$ cat src/rtl/nand_pipe_arbiter.sv
// nand_pipe_arbiter
//   Round-robin sharing of one two-stage registered NAND unit between N_REQ
//   single-bit requesters. Each result returns tagged with its requester ID.
//
//   Ports:
//     clk            rising-edge clock
//     reset          synchronous, active-high reset
//     req_in         per-requester request level, held until granted
//     a_in, b_in     per-requester operands, sampled only in the grant cycle
//     gnt_out        one-hot grant, combinational from req_in and prio_ptr
//     rsp_valid_out  one-cycle pulse per accepted request, two cycles after grant
//     rsp_id_out     requester index owning the result
//     rsp_q_out      !(a & b) of the granted operands
//     rsp_count_out  (only with NAND_ARB_STATS_EN) saturating count of results
//
//   Optional feature macro: NAND_ARB_STATS_EN
module nand_pipe_arbiter #(
   parameter  int N_REQ = 4,
   localparam int ID_W  = $clog2(N_REQ)
) (
   input  logic             clk,
   input  logic             reset,
   input  logic [N_REQ-1:0] req_in,
   input  logic [N_REQ-1:0] a_in,
   input  logic [N_REQ-1:0] b_in,
   output logic [N_REQ-1:0] gnt_out,
   output logic             rsp_valid_out,
   output logic [ID_W-1:0]  rsp_id_out,
   output logic             rsp_q_out
`ifdef NAND_ARB_STATS_EN
   ,
   output logic [15:0]      rsp_count_out
`endif
);

   logic [ID_W-1:0]  prio_ptr_reg;
   logic [ID_W-1:0]  prio_ptr_next;
   logic [N_REQ-1:0] ptr_mask;
   logic [N_REQ-1:0] masked_req;
   logic [N_REQ-1:0] search_req;
   logic [ID_W-1:0]  gnt_idx;
   logic             grant;
   logic             a_sel;
   logic             b_sel;

   logic             s1_valid_reg;
   logic             s1_a_reg;
   logic             s1_b_reg;
   logic [ID_W-1:0]  s1_id_reg;

   // Requesters at or above the pointer get first chance; when none of them
   // is asking, the search wraps to the lowest requester overall.
   for (genvar gi = 0; gi < N_REQ; gi++) begin : g_mask
      assign ptr_mask[gi] = (ID_W'(gi) >= prio_ptr_reg);
   end

   always_comb begin
      masked_req = req_in & ptr_mask;
      search_req = (|masked_req) ? masked_req : req_in;
      // Isolate the lowest set bit of the chosen request vector.
      gnt_out    = reset ? '0 : (search_req & (~search_req + N_REQ'(1)));
   end

   always_comb begin
      gnt_idx = '0;
      for (int i = 0; i < N_REQ; i++) begin
         if (gnt_out[i]) begin
            gnt_idx = ID_W'(i);
         end
      end
   end

   assign grant = |gnt_out;
   assign a_sel = |(a_in & gnt_out);
   assign b_sel = |(b_in & gnt_out);

   // Explicit wrap keeps the pointer below N_REQ for non-power-of-two sizes.
   assign prio_ptr_next = (gnt_idx == ID_W'(N_REQ - 1)) ? '0 : gnt_idx + ID_W'(1);

   always_ff @(posedge clk) begin
      if (reset) begin
         prio_ptr_reg  <= '0;
         s1_valid_reg  <= 1'b0;
         s1_a_reg      <= 1'b0;
         s1_b_reg      <= 1'b0;
         s1_id_reg     <= '0;
         rsp_valid_out <= 1'b0;
         rsp_id_out    <= '0;
         rsp_q_out     <= 1'b0;
      end else begin
         s1_valid_reg  <= grant;
         if (grant) begin
            prio_ptr_reg <= prio_ptr_next;
            s1_a_reg     <= a_sel;
            s1_b_reg     <= b_sel;
            s1_id_reg    <= gnt_idx;
         end
         rsp_valid_out <= s1_valid_reg;
         if (s1_valid_reg) begin
            rsp_q_out  <= ~(s1_a_reg & s1_b_reg);
            rsp_id_out <= s1_id_reg;
         end
      end
   end

`ifdef NAND_ARB_STATS_EN
   // Counts on the same edge that raises rsp_valid_out; sticks at all-ones.
   always_ff @(posedge clk) begin
      if (reset) begin
         rsp_count_out <= '0;
      end else if (s1_valid_reg && (rsp_count_out != 16'hFFFF)) begin
         rsp_count_out <= rsp_count_out + 16'd1;
      end
   end
`endif

endmodule

$ cat config.mk
export PLATFORM = asap7
export DESIGN_NAME = nand_pipe_arbiter
export DESIGN_NICKNAME = d
export VERILOG_FILES = /design/src/rtl/nand_pipe_arbiter.sv
export SDC_FILE = /design/constraint.sdc
export NUM_CORES = 1
export LEC_CHECK = 0
export ABC_AREA = 1
export BUFFER_PORTS_ARGS = -buffer_cell BUFx2_ASAP7_75t_R
export CORE_MARGIN = 1.5
export CORE_UTILIZATION = 58
export CORNER = BC
export CTS_BUF_LIST = BUFx8_ASAP7_75t_R
export DETAILED_ROUTE_END_ITERATION = 10
export HOLD_SLACK_MARGIN = 8.0
export PLACE_DENSITY = 0.87
export SLEW_MARGIN = 20
export SYNTH_ARGS = -nofsm -noshare
export SYNTH_HDL_FRONTEND = slang
export SYNTH_SLANG_ARGS = --single-unit
$ cat constraint.sdc
# times in ps, capacitances in fF
create_clock -name clk -period 580 [get_ports clk]
set_input_delay 145 -clock clk [delete_from_list [all_inputs] [get_ports clk]]
set_output_delay 145 -clock clk [all_outputs]
set_load 2 [all_outputs]
$ cat asap7_excerpts/config.mk
# Some lines of asap7/config.mk
# The design's config.mk overrides what is set with ?=.
export DONT_USE_CELLS          = *x1p*_ASAP7* *xp*_ASAP7*
export DONT_USE_CELLS          += SDF* ICG*
export IO_PLACER_H             ?= M4
export IO_PLACER_V             ?= M5
export PLACE_DENSITY ?= 0.60
export MIN_ROUTING_LAYER       ?= M2
export MIN_CLK_ROUTING_LAYER   ?= M4
export MAX_ROUTING_LAYER       ?= M7
$ cat asap7_excerpts/tech.lef
# Some lines of asap7/lef/asap7_tech_1x_201209.lef
LAYER M1
  TYPE ROUTING ;
  DIRECTION VERTICAL ;
  PITCH 0.036 ;
  WIDTH 0.018 ;
END M1
LAYER M2
  TYPE ROUTING ;
  DIRECTION HORIZONTAL ;
  WIDTH 0.018 ;
  PITCH 0.045 0.036 ;
END M2
LAYER M3
  TYPE ROUTING ;
  DIRECTION VERTICAL ;
  PITCH 0.036 ;
  WIDTH 0.018 ;
END M3
LAYER M4
  TYPE ROUTING ;
  DIRECTION HORIZONTAL ;
  PITCH 0.048 ;
  WIDTH 0.024 ;
END M4
LAYER M5
  TYPE ROUTING ;
  DIRECTION VERTICAL ;
  PITCH 0.048 ;
  WIDTH 0.024 ;
END M5
LAYER M6
  TYPE ROUTING ;
  DIRECTION HORIZONTAL ;
  PITCH 0.064 ;
  WIDTH 0.032 ;
END M6
LAYER M7
  TYPE ROUTING ;
  DIRECTION VERTICAL ;
  PITCH 0.064 ;
  WIDTH 0.032 ;
  TYPE ROUTING ;
  DIRECTION VERTICAL ;
END M7
# Some lines of asap7/lef/asap7sc7p5t_28_R_1x_220121a.lef
SITE asap7sc7p5t
  CLASS CORE ;
  SIZE 0.054 BY 0.270 ;
END asap7sc7p5t
$ cat asap7_excerpts/setRC.tcl
# Some lines of asap7/setRC.tcl
# Resistance in kohm and capacitance in fF, per um of wire. Final timing uses extracted values instead.
set_layer_rc -layer M2 -resistance 4.62311E-02 -capacitance 1.84542E-01
set_layer_rc -layer M3 -resistance 3.63251E-02 -capacitance 1.53955E-01
set_layer_rc -layer M4 -resistance 2.03083E-02 -capacitance 1.89434E-01
set_layer_rc -layer M5 -resistance 1.93005E-02 -capacitance 1.71593E-01
set_layer_rc -layer M6 -resistance 1.18619E-02 -capacitance 1.76146E-01
set_layer_rc -layer M7 -resistance 1.25311E-02 -capacitance 1.47030E-01
set_wire_rc -signal -resistance 3.23151E-02 -capacitance 1.73323E-01
set_wire_rc -clock -resistance 5.13971E-02 -capacitance 1.44549E-01
$ cat asap7_excerpts/cells.lib
/* Parts of the Liberty data used for synthesis and timing (excerpt, values as in the source).
   Cells: for some kinds of gate, the type with the most total area after synthesis (run 1). Some
   cells of the worst setup path after synthesis (run 1) are included. Some of that path's arcs have
   their delay table, in full. The other tables are samples, cut to their first index points. Units
   and nominal conditions, the same in each file, are given once. Other cells, attributes and tables
   are omitted. */
/* asap7/lib/NLDM/asap7sc7p5t_AO_RVT_FF_nldm_211120.lib.gz */
library (asap7sc7p5t_AO_RVT_FF_nldm_211120) {
  delay_model : table_lookup;
  capacitive_load_unit (1,ff);
  leakage_power_unit : "1pW";
  time_unit : "1ps";
  voltage_unit : "1V";
  nom_temperature : 0;
  nom_voltage : 0.77;
  operating_conditions (PVT_0P77V_0C) {
    process : 1;
    temperature : 0;
    voltage : 0.77;
  }
  cell (AOI21x1_ASAP7_75t_R) {
    area : 0.11664;
    leakage_power () {
      value : 80.7926;
    }
    pin (Y) {
      direction : output;
      function : "(!A1 * !B) + (!A2 * !B)";
    }
    pin (A1) {
      direction : input;
      capacitance : 1.23979;
    }
    pin (A2) {
      direction : input;
      capacitance : 1.08977;
    }
    pin (B) {
      direction : input;
      capacitance : 1.24162;
    }
  }
}
/* asap7/lib/NLDM/asap7sc7p5t_INVBUF_RVT_FF_nldm_220122.lib.gz */
library (asap7sc7p5t_INVBUF_RVT_FF_nldm_211120) {
  lu_table_template (delay_template_7x7_x1) {
    variable_1 : input_net_transition;
    variable_2 : total_output_net_capacitance;
  }
  cell (INVx4_ASAP7_75t_R) {
    area : 0.08748;
    pin (Y) {
      direction : output;
      function : "!A";
      timing () {
        related_pin : "A";
        timing_sense : negative_unate;
        timing_type : combinational;
        cell_fall (delay_template_7x7_x1) {
          index_1 ("5, 10, 20, 40, 80, 160, 320");
          index_2 ("2.88, 5.76, 11.52, 23.04, 46.08, 92.16, 184.32");
          values ( \
            "4.56909, 6.31053, 9.6692, 16.4272, 29.8841, 56.7932, 110.66", \
            "5.67323, 7.83062, 11.2904, 18.0819, 31.5197, 58.4424, 112.362", \
            "7.1301, 9.94438, 14.2799, 21.2275, 34.5798, 61.6014, 115.509", \
            "8.92144, 12.7233, 18.5092, 27.2137, 41.056, 68.0348, 121.801", \
            "11.0377, 16.0549, 23.7121, 35.4565, 53.0595, 80.7491, 134.192", \
            "13.2269, 19.9638, 30.1492, 45.7458, 69.2429, 104.854, 160.627", \
            "14.8096, 23.8453, 37.647, 58.6585, 90.0325, 136.844, 208.009" \
          );
        }
      }
    }
    pin (A) {
      direction : input;
      capacitance : 2.5933;
    }
  }
}
/* asap7/lib/NLDM/asap7sc7p5t_SIMPLE_RVT_FF_nldm_211120.lib.gz */
library (asap7sc7p5t_SIMPLE_RVT_FF_nldm_250407) {
  lu_table_template (delay_template_7x7) {
    variable_1 : input_net_transition;
    variable_2 : total_output_net_capacitance;
  }
  power_lut_template (power_template_7x7) {
    variable_1 : input_transition_time;
    variable_2 : total_output_net_capacitance;
  }
  cell (NAND2x2_ASAP7_75t_R) {
    area : 0.1458;
    pin (Y) {
      direction : output;
      function : "(!A) + (!B)";
      timing () {
        related_pin : "A";
        timing_sense : negative_unate;
        timing_type : combinational;
        cell_fall (delay_template_7x7) {
          index_1 ("5, 10, 20, 40, 80, 160, 320");
          index_2 ("1.44, 2.88, 5.76, 11.52, 23.04, 46.08, 92.16");
          values ( \
            "5.64315, 7.15703, 10.1113, 15.9659, 27.6464, 50.9501, 97.5674", \
            "6.47203, 8.15721, 11.1602, 17.0432, 28.7303, 52.0622, 98.6618", \
            "7.55502, 9.50071, 12.9205, 19.0294, 30.757, 54.0853, 100.771", \
            "8.84472, 11.3247, 15.4334, 22.4071, 34.7201, 58.1157, 104.785", \
            "9.82737, 13.1816, 18.6241, 27.1977, 41.3642, 66.0782, 112.858", \
            "9.48937, 14.1898, 21.6248, 33.0977, 50.7967, 79.3096, 128.75", \
            "6.15772, 12.6646, 22.8923, 38.6075, 62.0056, 97.6461, 154.945" \
          );
        }
      }
    }
    pin (A) {
      direction : input;
      capacitance : 2.09909;
    }
    pin (B) {
      direction : input;
      capacitance : 2.22176;
    }
  }
  cell (NAND3x1_ASAP7_75t_R) {
    area : 0.16038;
    cell_leakage_power : 109.163;
    leakage_power () {
      value : 109.163;
    }
    pin (Y) {
      direction : output;
      function : "(!A) + (!B) + (!C)";
      internal_power () {
        related_pin : "C";
        rise_power (power_template_7x7) {
          index_1 ("5, 10, 20");
          index_2 ("0.72, 1.44, 2.88");
          values ( \
            "1.21546, 1.2178, 1.21915", \
            "1.19615, 1.19833, 1.20364", \
            "1.18209, 1.18419, 1.1882" \
          );
        }
      }
    }
    pin (A) {
      direction : input;
      capacitance : 1.42068;
    }
    pin (B) {
      direction : input;
      capacitance : 1.38196;
    }
    pin (C) {
      direction : input;
      capacitance : 1.33341;
    }
  }
}
/* asap7/lib/NLDM/asap7sc7p5t_SEQ_RVT_FF_nldm_220123.lib */
library (asap7sc7p5t_SEQ_RVT_FF_nldm_220123) {
  power_lut_template (passive_power_template_7x1) {
    variable_1 : input_transition_time;
  }
  cell (DFFHQNx1_ASAP7_75t_R) {
    area : 0.2916;
    leakage_power () {
      value : 150.698;
    }
    pin (QN) {
      direction : output;
      function : "IQN";
    }
    pin (CLK) {
      direction : input;
      capacitance : 0.52201;
      internal_power () {
        when : "(!D * !QN)";
        fall_power (passive_power_template_7x1) {
          index_1 ("5, 10, 20");
          values ( \
            "0.729938, 0.724046, 0.718802" \
          );
        }
      }
    }
    pin (D) {
      direction : input;
      capacitance : 0.62135;
    }
    ff (IQN,IQNN) {
      clocked_on : "CLK";
      next_state : "!D";
    }
  }
}
; ---- Use of the excerpt's cells after synthesis (run 1)
[synth_cell_usage]
columns = lib_cell, count, area_um2
row1 = DFFHQNx1, 11, 3.208
row2 = NAND3x1, 8, 1.283
row3 = AOI21x1, 10, 1.166
row4 = NAND2x2, 3, 0.437
row5 = INVx4, 1, 0.087
row6 = types not in the excerpt (16), 52, 4.418
row7 = all cells, 85, 10.600

; ---- Slew, load and delay along the worst setup path after synthesis (run 1)
; Ideal clock, no wire load.
[synth_path_start]
path_kind = input port to output port
input_arrival_ps = 145.0
[synth_path_arcs]
columns = lib_cell, arc, edges, input_transition_ps, output_load_fF, cell_delay_ps, t_out_ps
row1 = AOI21x1, A2->Y, fall->rise, 0.0, 3.86, 14.4, 159.4
row2 = NAND2x2, A->Y, rise->fall, 29.2, 2.18, 9.3, 168.7
row3 = AOI21x1, A2->Y, fall->rise, 13.2, 6.68, 24.8, 193.5
row4 = NOR2x2, A->Y, rise->fall, 43.6, 8.08, 25.8, 219.3
row5 = NAND2x2, B->Y, fall->rise, 31.5, 4.75, 18.7, 238.0
row6 = INVx4, A->Y, rise->fall, 22.4, 4.22, 8.7, 246.7
[synth_path_end]
t_arrival_ps = 246.7
required_ps = 435.0
setup_slack_ps = 188.3

==> results of run 1 <==
[cell usage in the layout, fill, tap and decap left out]
cell      instances
NAND2x1           6
OR2x4             1
NAND3x1           8
AO21x1            1
AND3x1            1
NOR2x1            4
OA211x2           1
INVx4             1
BUFx2            21
OAI21x1           6
INVx3             1
NOR2x2            3
AND2x4            1
INVx1            16
AND2x2            3
AOI21x1          10
DFFHQNx1         11
NAND2x2           3
INVx2             2
BUFx8             3
OA21x2            5
[cell families after synthesis]
logic type,Yosys count
simple gates,30
compound gates,23
buf+inv,21
flops,11
[worst paths after layout]
kind	start	to	cells after the start	slack, ps
worst max register to register	prio_ptr_reg[1]	prio_ptr_reg[0]	7	371
worst max-delay path	req_in[3]	gnt_out[3]	8	151
worst min register to register	prio_ptr_reg[0]	prio_ptr_reg[0]	1	44
worst min-delay path	prio_ptr_reg[0]	prio_ptr_reg[0]	1	44
[final cells by class]
class | instances | area [um^2]
sequential | 11 | 3.21
multi-input combinational | 53 | 6.23
fill | 99 | 3.72
clock inverter | 1 | 0.0437
tap | 30 | 0.875
inverter | 19 | 0.933
timing repair buffer | 21 | 1.53
clock buffer | 3 | 0.525
[metal layers]
metal,wire (um),vias up,global-route usage [%]
M5,14,0,3.22
M7,0,-,0
M4,24,11,2.84
M1,-,312,-
M3,88,42,9.63
M2,61,346,8.21
M6,0,0,0
[through the flow]
| step | util, % | power (W) | cells |
|---|---|---|---|
| final | 78.2 | 0.0000963 | 138 |
| after global routing | 78.2 | 0.0000992 | 138 |
| after CTS | 78.2 | 0.0000966 | 138 |
| after detailed placement | 74.9 | 0.0000631 | 134 |
| after global placement | 74.9 | 0.0000626 | 134 |
| after floorplan | - | 0.0000575 | 85 |
[power by group through the flow]
| stage | Clock, W | Combinational (W) | Sequential (W) |
|---|---|---|---|
| 3_5_place_dp | 0 | 0.0000271 | 0.0000360 |
| 3_3_place_gp | 0 | 0.0000266 | 0.0000360 |
| 6_report | 0.0000340 | 0.0000269 | 0.0000354 |
| 4_1_cts | 0.0000341 | 0.0000272 | 0.0000354 |
| 5_1_grt | 0.0000355 | 0.0000282 | 0.0000355 |
| 2_1_floorplan | 0 | 0.0000217 | 0.0000357 |
[worst max-delay path, stage by stage]
cell and delay (ps):
BUFx2 13, AOI21x1 18, NAND2x2 10, AOI21x1 26, NOR2x2 27, NAND2x2 20, INVx4 8, BUFx2 16
==> results.md, run 1 <==
* Critical path class: input pin to output pin
* Main combinational cell family by area after synthesis: simple AND/OR/NAND/NOR gates
* Critical path arrival at 284 ps
* Fmax achieved at 2330 MHz
* Biggest area consumer among synthesized cells: DFFHQNx1
* Sequential share of the synthesized area at 30.3%
* Share of post-route cells with drive strength above 1 at 41.7%
* Worst hold path class: flip-flop to flip-flop
* WHS at 44.3 ps
* Syn Nets at 99
* Final WL at 187 um
* Comb pwr share at 27.9%
* First-pass DRT Iterations at 2
* I/O pin count at 22
* Distinct cells, synth at 21
* CP Capture Type: output pin
* Post-DP Area at 12.8 um^2
* PwrDens at 7220 nW/um^2
* Post-synthesis compound-gate area fraction at 24.3%
* Drc violations at 0
* Power share of the clock group at 35.3%
* GRT Total Usage at 4.84%
* Synthesized area at 10.6 um^2
* Hold bufs inserted after CTS at 0
* Initial core utilization at 62.1%
* Fin crit period at 429 ps
* Synth-to-Final Area Change at 25.9%
* Clk root buf: BUFx8
* Clk Latency, worst-skew pair at 32 ps
* Seq cells post-synth at 11
* Routability cong. at 0.494
* Port Buffers at 21
* Remaining global-route overflow at 0
* Avg WL per Cell at 1.36 um
* Area contributors post-synth: DFFHQNx1 (30%), NAND3x1 (12%), AOI21x1 (11%)
* Max-slew violations at 0
* Static Leakage at 7.96 nW
* Final worst path period share at 74.0%
* Most frequent cell after synthesis: INVx1
* CTS sink count at 11
* Design area at 13.3 um^2
* ANT cells at 0
* Worst-Margin Slew at 58.1 ps
* RSZ-0062 raised after global routing: false
* Pre-CTS worst setup slack at 151 ps
* Asr flop ratio synth at 0%
* Area of the core at 17.1 um^2
* Internal at 0.0000679 W
* H-tree Lvls at 1
* Post-Route Skew at 0.684 ps
* Post-route setup slack at 151 ps
* Die area at 52.9 um^2
* Switch share at 29.5%
* PostCTS Resize Cnt at 0
* Max-cap violations at 0
* Max rail drop VDD at 0.00288 V
* Post-Syn Instances at 85
* CTS tree: built
* Post-Route Setup TNS at 0 ps
* Rows at 15
* Adder-cell share of the synthesized area at 0%
* Hold Violations, Final at 0
* Simple-Gate Fraction of Synth Area at 34.4%
* First-pass GRT wire length at 316 um
* DR vias/cell at 5.15
* Status: finished, final reports clean
* Largest net degree at the start of global routing at 12
* Vias at 711
* Max transition margin at 81.8%
* DR iter-0 viols at 19
* DIE HEIGHT at 7.27 um
* Share of power burned in registers at 36.7%
* Net Sw Power at 0.0000284 W
* XOR/XNOR Fraction of Synth Area at 0%
* YS warnings at 1
* Post-layout net count at 123
* Top cell type's share of synthesized area at 30.3%
* Post-CTS setup buffers at 0
* CP Max Fanout at 6
* Vias in the first global route at 742
* Die W at 7.27 um
* Worst EP required at 435 ps
* HPWL after DPL at 166 um
* DRT antenna net count at 0
* Synth top cells by count: INVx1 (15), DFFHQNx1 (11), AOI21x1 (10)
* Top FF cell, synth: DFFHQNx1
* Synthesized area per cell at 0.125 um^2
* Startpoint types: input pin
* Count of final setup violators at 0
* Cts bufs inserted at 3
* Clock Path Buffers at 2
* Worst-path clk slew at 8 ps
(Power assumes the default switching activity.)
==> run 2: changes to the inputs <==
--- a/config.mk
+++ b/config.mk
@@ -8,12 +8,12 @@
 export ABC_AREA = 1
 export BUFFER_PORTS_ARGS = -buffer_cell BUFx2_ASAP7_75t_R
 export CORE_MARGIN = 1.5
-export CORE_UTILIZATION = 58
+export CORE_UTILIZATION = 49
 export CORNER = BC
 export CTS_BUF_LIST = BUFx8_ASAP7_75t_R
 export DETAILED_ROUTE_END_ITERATION = 10
 export HOLD_SLACK_MARGIN = 8.0
-export PLACE_DENSITY = 0.87
+export PLACE_DENSITY = 0.79
 export SLEW_MARGIN = 20
 export SYNTH_ARGS = -nofsm -noshare
 export SYNTH_HDL_FRONTEND = slang
==> constraint.sdc (replaced) <==
# times in ps, capacitances in fF
create_clock -name clk -period 350 [get_ports clk]
set_input_delay 87.5 -clock clk [delete_from_list [all_inputs] [get_ports clk]]
set_output_delay 87.5 -clock clk [all_outputs]
set_load 2 [all_outputs]
==> results.md, run 2 (synthesized netlist as in run 1, its figures left out) <==
* Startpoint types: input pin
* Final worst path period share at 89.8%
* Critical path arrival at 227 ps (-57 ps)
* Layout Cells excl Fill at 140 (+1.4%)
* Share of post-route cells with drive strength above 1 at 41.7% (unchanged)
* Fin crit period at 314 ps
* Share of power burned in registers at 36.8% (about the same)
* Max-cap violations at 0 (unchanged)
* ANT cells at 0 (unchanged)
* Fin util at 67.6% (-11 points)
* RSZ-0062 raised after global routing: false
* Most common library cell in the layout ignoring fill and taps: BUFx2
* Net Sw Power at 0.0000464 W (+64%)
* Hold Violations, Final at 0 (unchanged)
* M3 GRT Util at 7.74% (-1.9 points)
* PostCTS Resize Cnt at 0 (unchanged)
* Synth-to-Final Area Change at 26.4%
* Fillcell total at 136 (+37%)
* Static Leakage at 7.96 nW (unchanged)
* CP Max Fanout at 6 (unchanged)
* Power share of the clock group at 35.4% (about the same)
* Post-Route Setup TNS at 0 ps (unchanged)
* Worst EP required at 263 ps (-172 ps)
* CP Capture Type: output pin
* Routing usage on M2 at 6.70% (-1.5 points)
* Fmax achieved at 3180 MHz
* HPWL after DPL at 156 um (-5.8%)
* Hold bufs inserted after CTS at 0 (unchanged)
* GRT busiest layer: M3
* Initial core utilization at 53.5% (-8.7 points)
* Remaining global-route overflow at 0 (unchanged)
* H-tree Lvls at 1 (unchanged)
* CP peak stage delay at 27 ps (about the same)
* Vias at 716 (+0.70%)
* M4 usage at 2.89% (+0.055 points)
* Count of final setup violators at 0 (unchanged)
* GRT Total Usage at 4.20% (-0.65 points)
* Largest net degree at the start of global routing at 12 (unchanged)
* Final WL at 175 um (-6.4%)
* Clk Latency, worst-skew pair at 32 ps (about the same)
* Max transition margin at 82.3% (+0.47 points)
* Status: finished, final reports clean
* First-pass DRT Iterations at 3 (+1)
* Switch share at 29.2% (-0.24 points)
* Post-Route Skew at 0.844 ps (+0.160 ps)
* Cells after DPL at 136 (+1.5%)
* Area of the core at 19.8 um^2 (+16%)
* CTS sink count at 11 (unchanged)
* Max rail drop VDD at 0.00493 V (+71%)
* CP delay by family, top: simple AND/OR/NAND/NOR gates
* Worst-Margin Slew at 56.6 ps (-1.51 ps)
* Clock Path Buffers at 2 (unchanged)
* DR vias/cell at 5.11 (-0.74%)
* Avg WL per Cell at 1.25 um (-7.8%)
* Critical path, cell by cell: BUFx2 > AOI21x1 > NAND2x2 > AOI21x1 > NOR2x2 > NAND2x2 > INVx4 > BUFx2
* Cts bufs inserted at 3 (unchanged)
* Post-layout net count at 123 (unchanged)
* Vias in the first global route at 762 (+2.7%)
* Rows at 16 (+1)
* I/O pin count at 22 (unchanged)
* DR iter-0 viols at 17 (-2)
* Slowest CP cell: NOR2x2
* Worst setup path startpoint: req_in[3]
* Register Area at 3.21 um^2 (unchanged)
* First-pass GRT wire length at 307 um (-2.8%)
* Routability cong. at 0.501 (+1.3%)
* Most frequent cells in the layout: BUFx2 (21), INVx1 (16), DFFHQNx1 (11)
* Die W at 7.65 um (+5.2%)
* Max-slew violations at 0 (unchanged)
* Internal at 0.000113 W (+66%)
* Buffers and inverters on the worst path at 3 (unchanged)
* CTS tree: built
* DRT antenna net count at 0 (unchanged)
* Die area at 58.5 um^2 (+11%)
* DIE HEIGHT at 7.65 um (+5.2%)
* Post-CTS setup buffers at 0 (unchanged)
* Multi-input gate area at 6.23 um^2 (unchanged)
* PwrDens at 11900 nW/um^2 (+64%)
* Worst r2r src: prio_ptr_reg[1]
* Critical path class: input pin to output pin
* Hold path start: prio_ptr_reg[0]
* Clk root buf: BUFx8
* Worst hold path class: flip-flop to flip-flop
* Worst-path clk slew at 8 ps (about the same)
* Drc violations at 0 (unchanged)
* Comb pwr share at 27.8% (about the same)
* Port Buffers at 21 (unchanged)
==> run 2: final timing paths <==
kind                      to  slack (ps)  cells after the start
max               gnt_out[3]          36                      8
min          prio_ptr_reg[0]          45                      1
max reg2reg  prio_ptr_reg[0]         141                      7
min reg2reg  prio_ptr_reg[0]          45                      1
==> run 2: final cells by class <==
class                   count  share of cell area, %
multi-input cells          53                   46.5
well taps                  32                   6.96
clock inverters             1                  0.326
flip-flops and latches     11                   23.9
repair buffers             21                   11.4
inverters                  19                   6.96
clock buffers               3                   3.92
==> run 2: power by group through the flow <==
stage                clock, W  combinational [W]  sequential (W)
finish              0.0000563          0.0000442       0.0000585
global route        0.0000588          0.0000464       0.0000588
CTS                 0.0000569          0.0000446       0.0000586
detailed placement          0          0.0000446       0.0000596
global placement            0          0.0000441       0.0000596
floorplan                   0          0.0000360       0.0000592
==> run 2: stage by stage <==
step / hold WS [ps] / power (W) / worst slack [ps] / cell area [um^2]
4_1_cts: 44.5 / 0.000160 / 36.0 / 13.4
6_report: 45.0 / 0.000159 / 35.6 / 13.4
3_5_place_dp: 43.9 / 0.000104 / 36.4 / 12.8
5_1_grt: 46.4 / 0.000164 / 30.2 / 13.4
3_3_place_gp: 43.5 / 0.000104 / 39.2 / 12.8
2_1_floorplan: 41.3 / 0.0000952 / 73.3 / 10.6
==> run 2: layer usage <==
metal | wire length [um] | share of wire [%]
M3 | 76 | 43
M5 | 13 | 7.4
M2 | 63 | 36
M7 | 0 | 0
M4 | 21 | 12
M6 | 0 | 0
==> run 3: changes to the inputs <==
--- a/config.mk
+++ b/config.mk
@@ -5,15 +5,14 @@
 export SDC_FILE = /design/constraint.sdc
 export NUM_CORES = 1
 export LEC_CHECK = 0
-export ABC_AREA = 1
 export BUFFER_PORTS_ARGS = -buffer_cell BUFx2_ASAP7_75t_R
 export CORE_MARGIN = 1.5
-export CORE_UTILIZATION = 49
+export CORE_UTILIZATION = 48
 export CORNER = BC
 export CTS_BUF_LIST = BUFx8_ASAP7_75t_R
 export DETAILED_ROUTE_END_ITERATION = 10
 export HOLD_SLACK_MARGIN = 8.0
-export PLACE_DENSITY = 0.79
+export PLACE_DENSITY = 0.78
 export SLEW_MARGIN = 20
 export SYNTH_ARGS = -nofsm -noshare
 export SYNTH_HDL_FRONTEND = slang
==> results.md, run 3 <==
* Seq cells post-synth at 11 (unchanged)
* Post-Syn Instances at 74 (-13%)
* Worst EP required at 263 ps (about the same)
* Hold path endpoint: rsp_valid_out
* Share of post-route cells with drive strength above 1 at 43.2% (+1.5 points)
* Post-layout net count at 110 (-11%)
* Sequential share of the synthesized area at 34.1% (+3.8 points)
* RSZ-0062 raised after global routing: false
* Distinct cells, synth at 18 (-14%)
* DRT antenna net count at 0 (unchanged)
* Clk root buf: BUFx8
* DR vias/cell at 5.83 (+14%)
* First-pass DRT Iterations at 2 (-1)
* Worst hold path class: flip-flop to flip-flop
* Largest net degree at the start of global routing at 12 (unchanged)
* Port Buffers at 21 (unchanged)
* Cts bufs inserted at 3 (unchanged)
* Max rail drop VDD at 0.00352 V (-29%)
* Biggest area consumer among synthesized cells: DFFHQNx1
* I/O pin count at 22 (unchanged)
* Most common library cell in the layout ignoring fill and taps: BUFx2
* Initial core utilization at 53.2% (-0.29 points)
* Startpoint types: input pin
* Asr flop ratio synth at 0% (unchanged)
* Post-Route Skew at 0.792 ps (-0.0518 ps)
* Static Leakage at 6.49 nW (-18%)
* Status: finished, final reports clean
* Hold path start: s1_valid_reg
* Syn Nets at 88 (-11%)
* Vias at 729 (+1.8%)
* Vias in the first global route at 733 (-3.8%)
* Remaining global-route overflow at 0 (unchanged)
* Worst-Margin Slew at 52.1 ps (-4.48 ps)
* CTS tree: built
* Rows at 15 (-1)
* Max transition margin at 83.7% (+1.4 points)
* Worst-path clk slew at 8 ps (about the same)
* HPWL after DPL at 155 um (-0.45%)
* Post-CTS setup buffers at 0 (unchanged)
* PwrDens at 11600 nW/um^2 (-2.4%)
* Die W at 7.43 um (-2.9%)
* WHS at 39.5 ps (-5.54 ps)
* Hold Crit Depth at 1 (unchanged)
* Clock Path Buffers at 2 (unchanged)
* Most frequent cells in the layout: BUFx2 (21), INVx1 (13), DFFHQNx1 (11)
* Most frequent cell after synthesis: INVx1
* Avg WL per Cell at 1.49 um (+19%)
* H-tree Lvls at 1 (unchanged)
* Critical path arrival at 205 ps (-22 ps)
* Clk Latency, worst-skew pair at 32 ps (about the same)
* Max-slew violations at 0 (unchanged)
* Max-cap violations at 0 (unchanged)
* M4 wire len at 15 um (-29%)
* Synth top cells by count: INVx1 (12), DFFHQNx1 (11), OA211x2 (10)
* Final worst path period share at 83.5% (-6.3 points)
* Post-Route Setup TNS at 0 ps (unchanged)
* Final WL at 186 um (+6.3%)
* Critical path class: input pin to output pin
* R2R setup slack at 178 ps (+37 ps)
* Fin crit period at 292 ps (-22.2 ps)
* PostCTS Resize Cnt at 0 (unchanged)
* Drc violations at 0 (unchanged)
* Synthesized area per cell at 0.127 um^2 (+2.1%)
* WL M2 at 67 um (+6.3%)
* Fmax achieved at 3420 MHz (+7.6%)
* CP Capture Type: output pin
* DR iter-0 viols at 17 (unchanged)
* Routability cong. at 0.496 (-0.96%)
* Cells after DPL at 121 (-11%)
* Cells on worst reg2reg path at 6 (-1)
* Design area at 12.0 um^2 (-10%)
* ANT cells at 0 (unchanged)
* Count of final setup violators at 0 (unchanged)
* Layout Cells excl Fill at 125 (-11%)
* Pwr Total at 0.000139 W (-12%)
* Die area at 55.2 um^2 (-5.7%)
* Hold Violations, Final at 0 (unchanged)
* CTS sink count at 11 (unchanged)
* Area contributors post-synth: DFFHQNx1 (34%), OA211x2 (12%), NOR2x1 (8.4%)
* Top cell type's share of synthesized area at 34.1% (+3.8 points)
* YS warnings at 1 (unchanged)
* Synth-to-Final Area Change at 27.7%
* Hold bufs inserted after CTS at 0 (unchanged)
* Crit Reg-Reg Endpoint: s1_b_reg
* GRT Total Usage at 4.40% (+0.20 points)
* Worst r2r src: prio_ptr_reg[1]
* DIE HEIGHT at 7.43 um (-2.9%)
* M3 WL post-DR at 90 um (+18%)
* Area of the core at 17.7 um^2 (-11%)
* Top FF cell, synth: DFFHQNx1
* Post-DP Area at 11.5 um^2 (-11%)
* CP Max Fanout at 6 (unchanged)
* First-pass GRT wire length at 322 um (+4.9%)
* Synthesized area at 9.42 um^2 (-11%)
==> run 3: worst max-delay path by stage <==
stage                   start    endpoint  depth (start not counted)
CTS                 req_in[2]  gnt_out[1]                          6
floorplan           req_in[2]  gnt_out[1]                          5
global route        req_in[2]  gnt_out[1]                          6
global placement    req_in[2]  gnt_out[1]                          6
detailed placement  req_in[2]  gnt_out[1]                          6
finish              req_in[2]  gnt_out[1]                          6
==> run 3: report_power, final <==
group	leakage [nW]	internal [W]	total (W)	switching, W
clock	0.473	0.0000393	0.0000560	0.0000167
combinational	4.25	0.0000138	0.0000284	0.0000146
sequential	1.76	0.0000518	0.0000548	0.00000299
==> run 3: kinds of logic (layout without fill, tap and decap cells) <==
logic type,Yosys count,in the layout,synth area share (%)
AOI/OAI and AO/OA,24,24,33.7
and+or+nand+nor,23,23,22.8
buffers and inverters,16,37,9.44
DFF,11,11,34.1
==> run 3: metal layers <==
metal,vias up,part of all wire [%],global-route usage (%)
M2,375,36,8.22
M1,302,-,-
M4,15,8.1,2.10
M6,0,0,0
M7,-,0,0
M3,37,48,8.64
M5,0,7.0,2.57
==> run 3: layout make-up <==
| cell class | instances | area [um^2] |
|---|---|---|
| repair buffers | 21 | 1.53 |
| flip-flops and latches | 11 | 3.21 |
| inverters | 12 | 0.525 |
| fillers | 110 | 5.69 |
| clock buffers | 3 | 0.525 |
| multi-input cells | 47 | 5.32 |
| well taps | 30 | 0.875 |
| clock inverters | 1 | 0.0437 |
==> run 3: critical path: stages <==
cell and delay (ps):
BUFx2 18, NOR2x1 16, OA211x2 29, OR3x1 28, INVx1 9, BUFx2 16
==> run 3: metrics by stage <==
stage	util [%]	worst slack (ps)
after floorplan	-	84.3
after global routing	67.9	54.6
after detailed placement	64.7	57.8
after CTS	67.9	58.1
after global placement	64.7	60.0
final	67.9	57.8
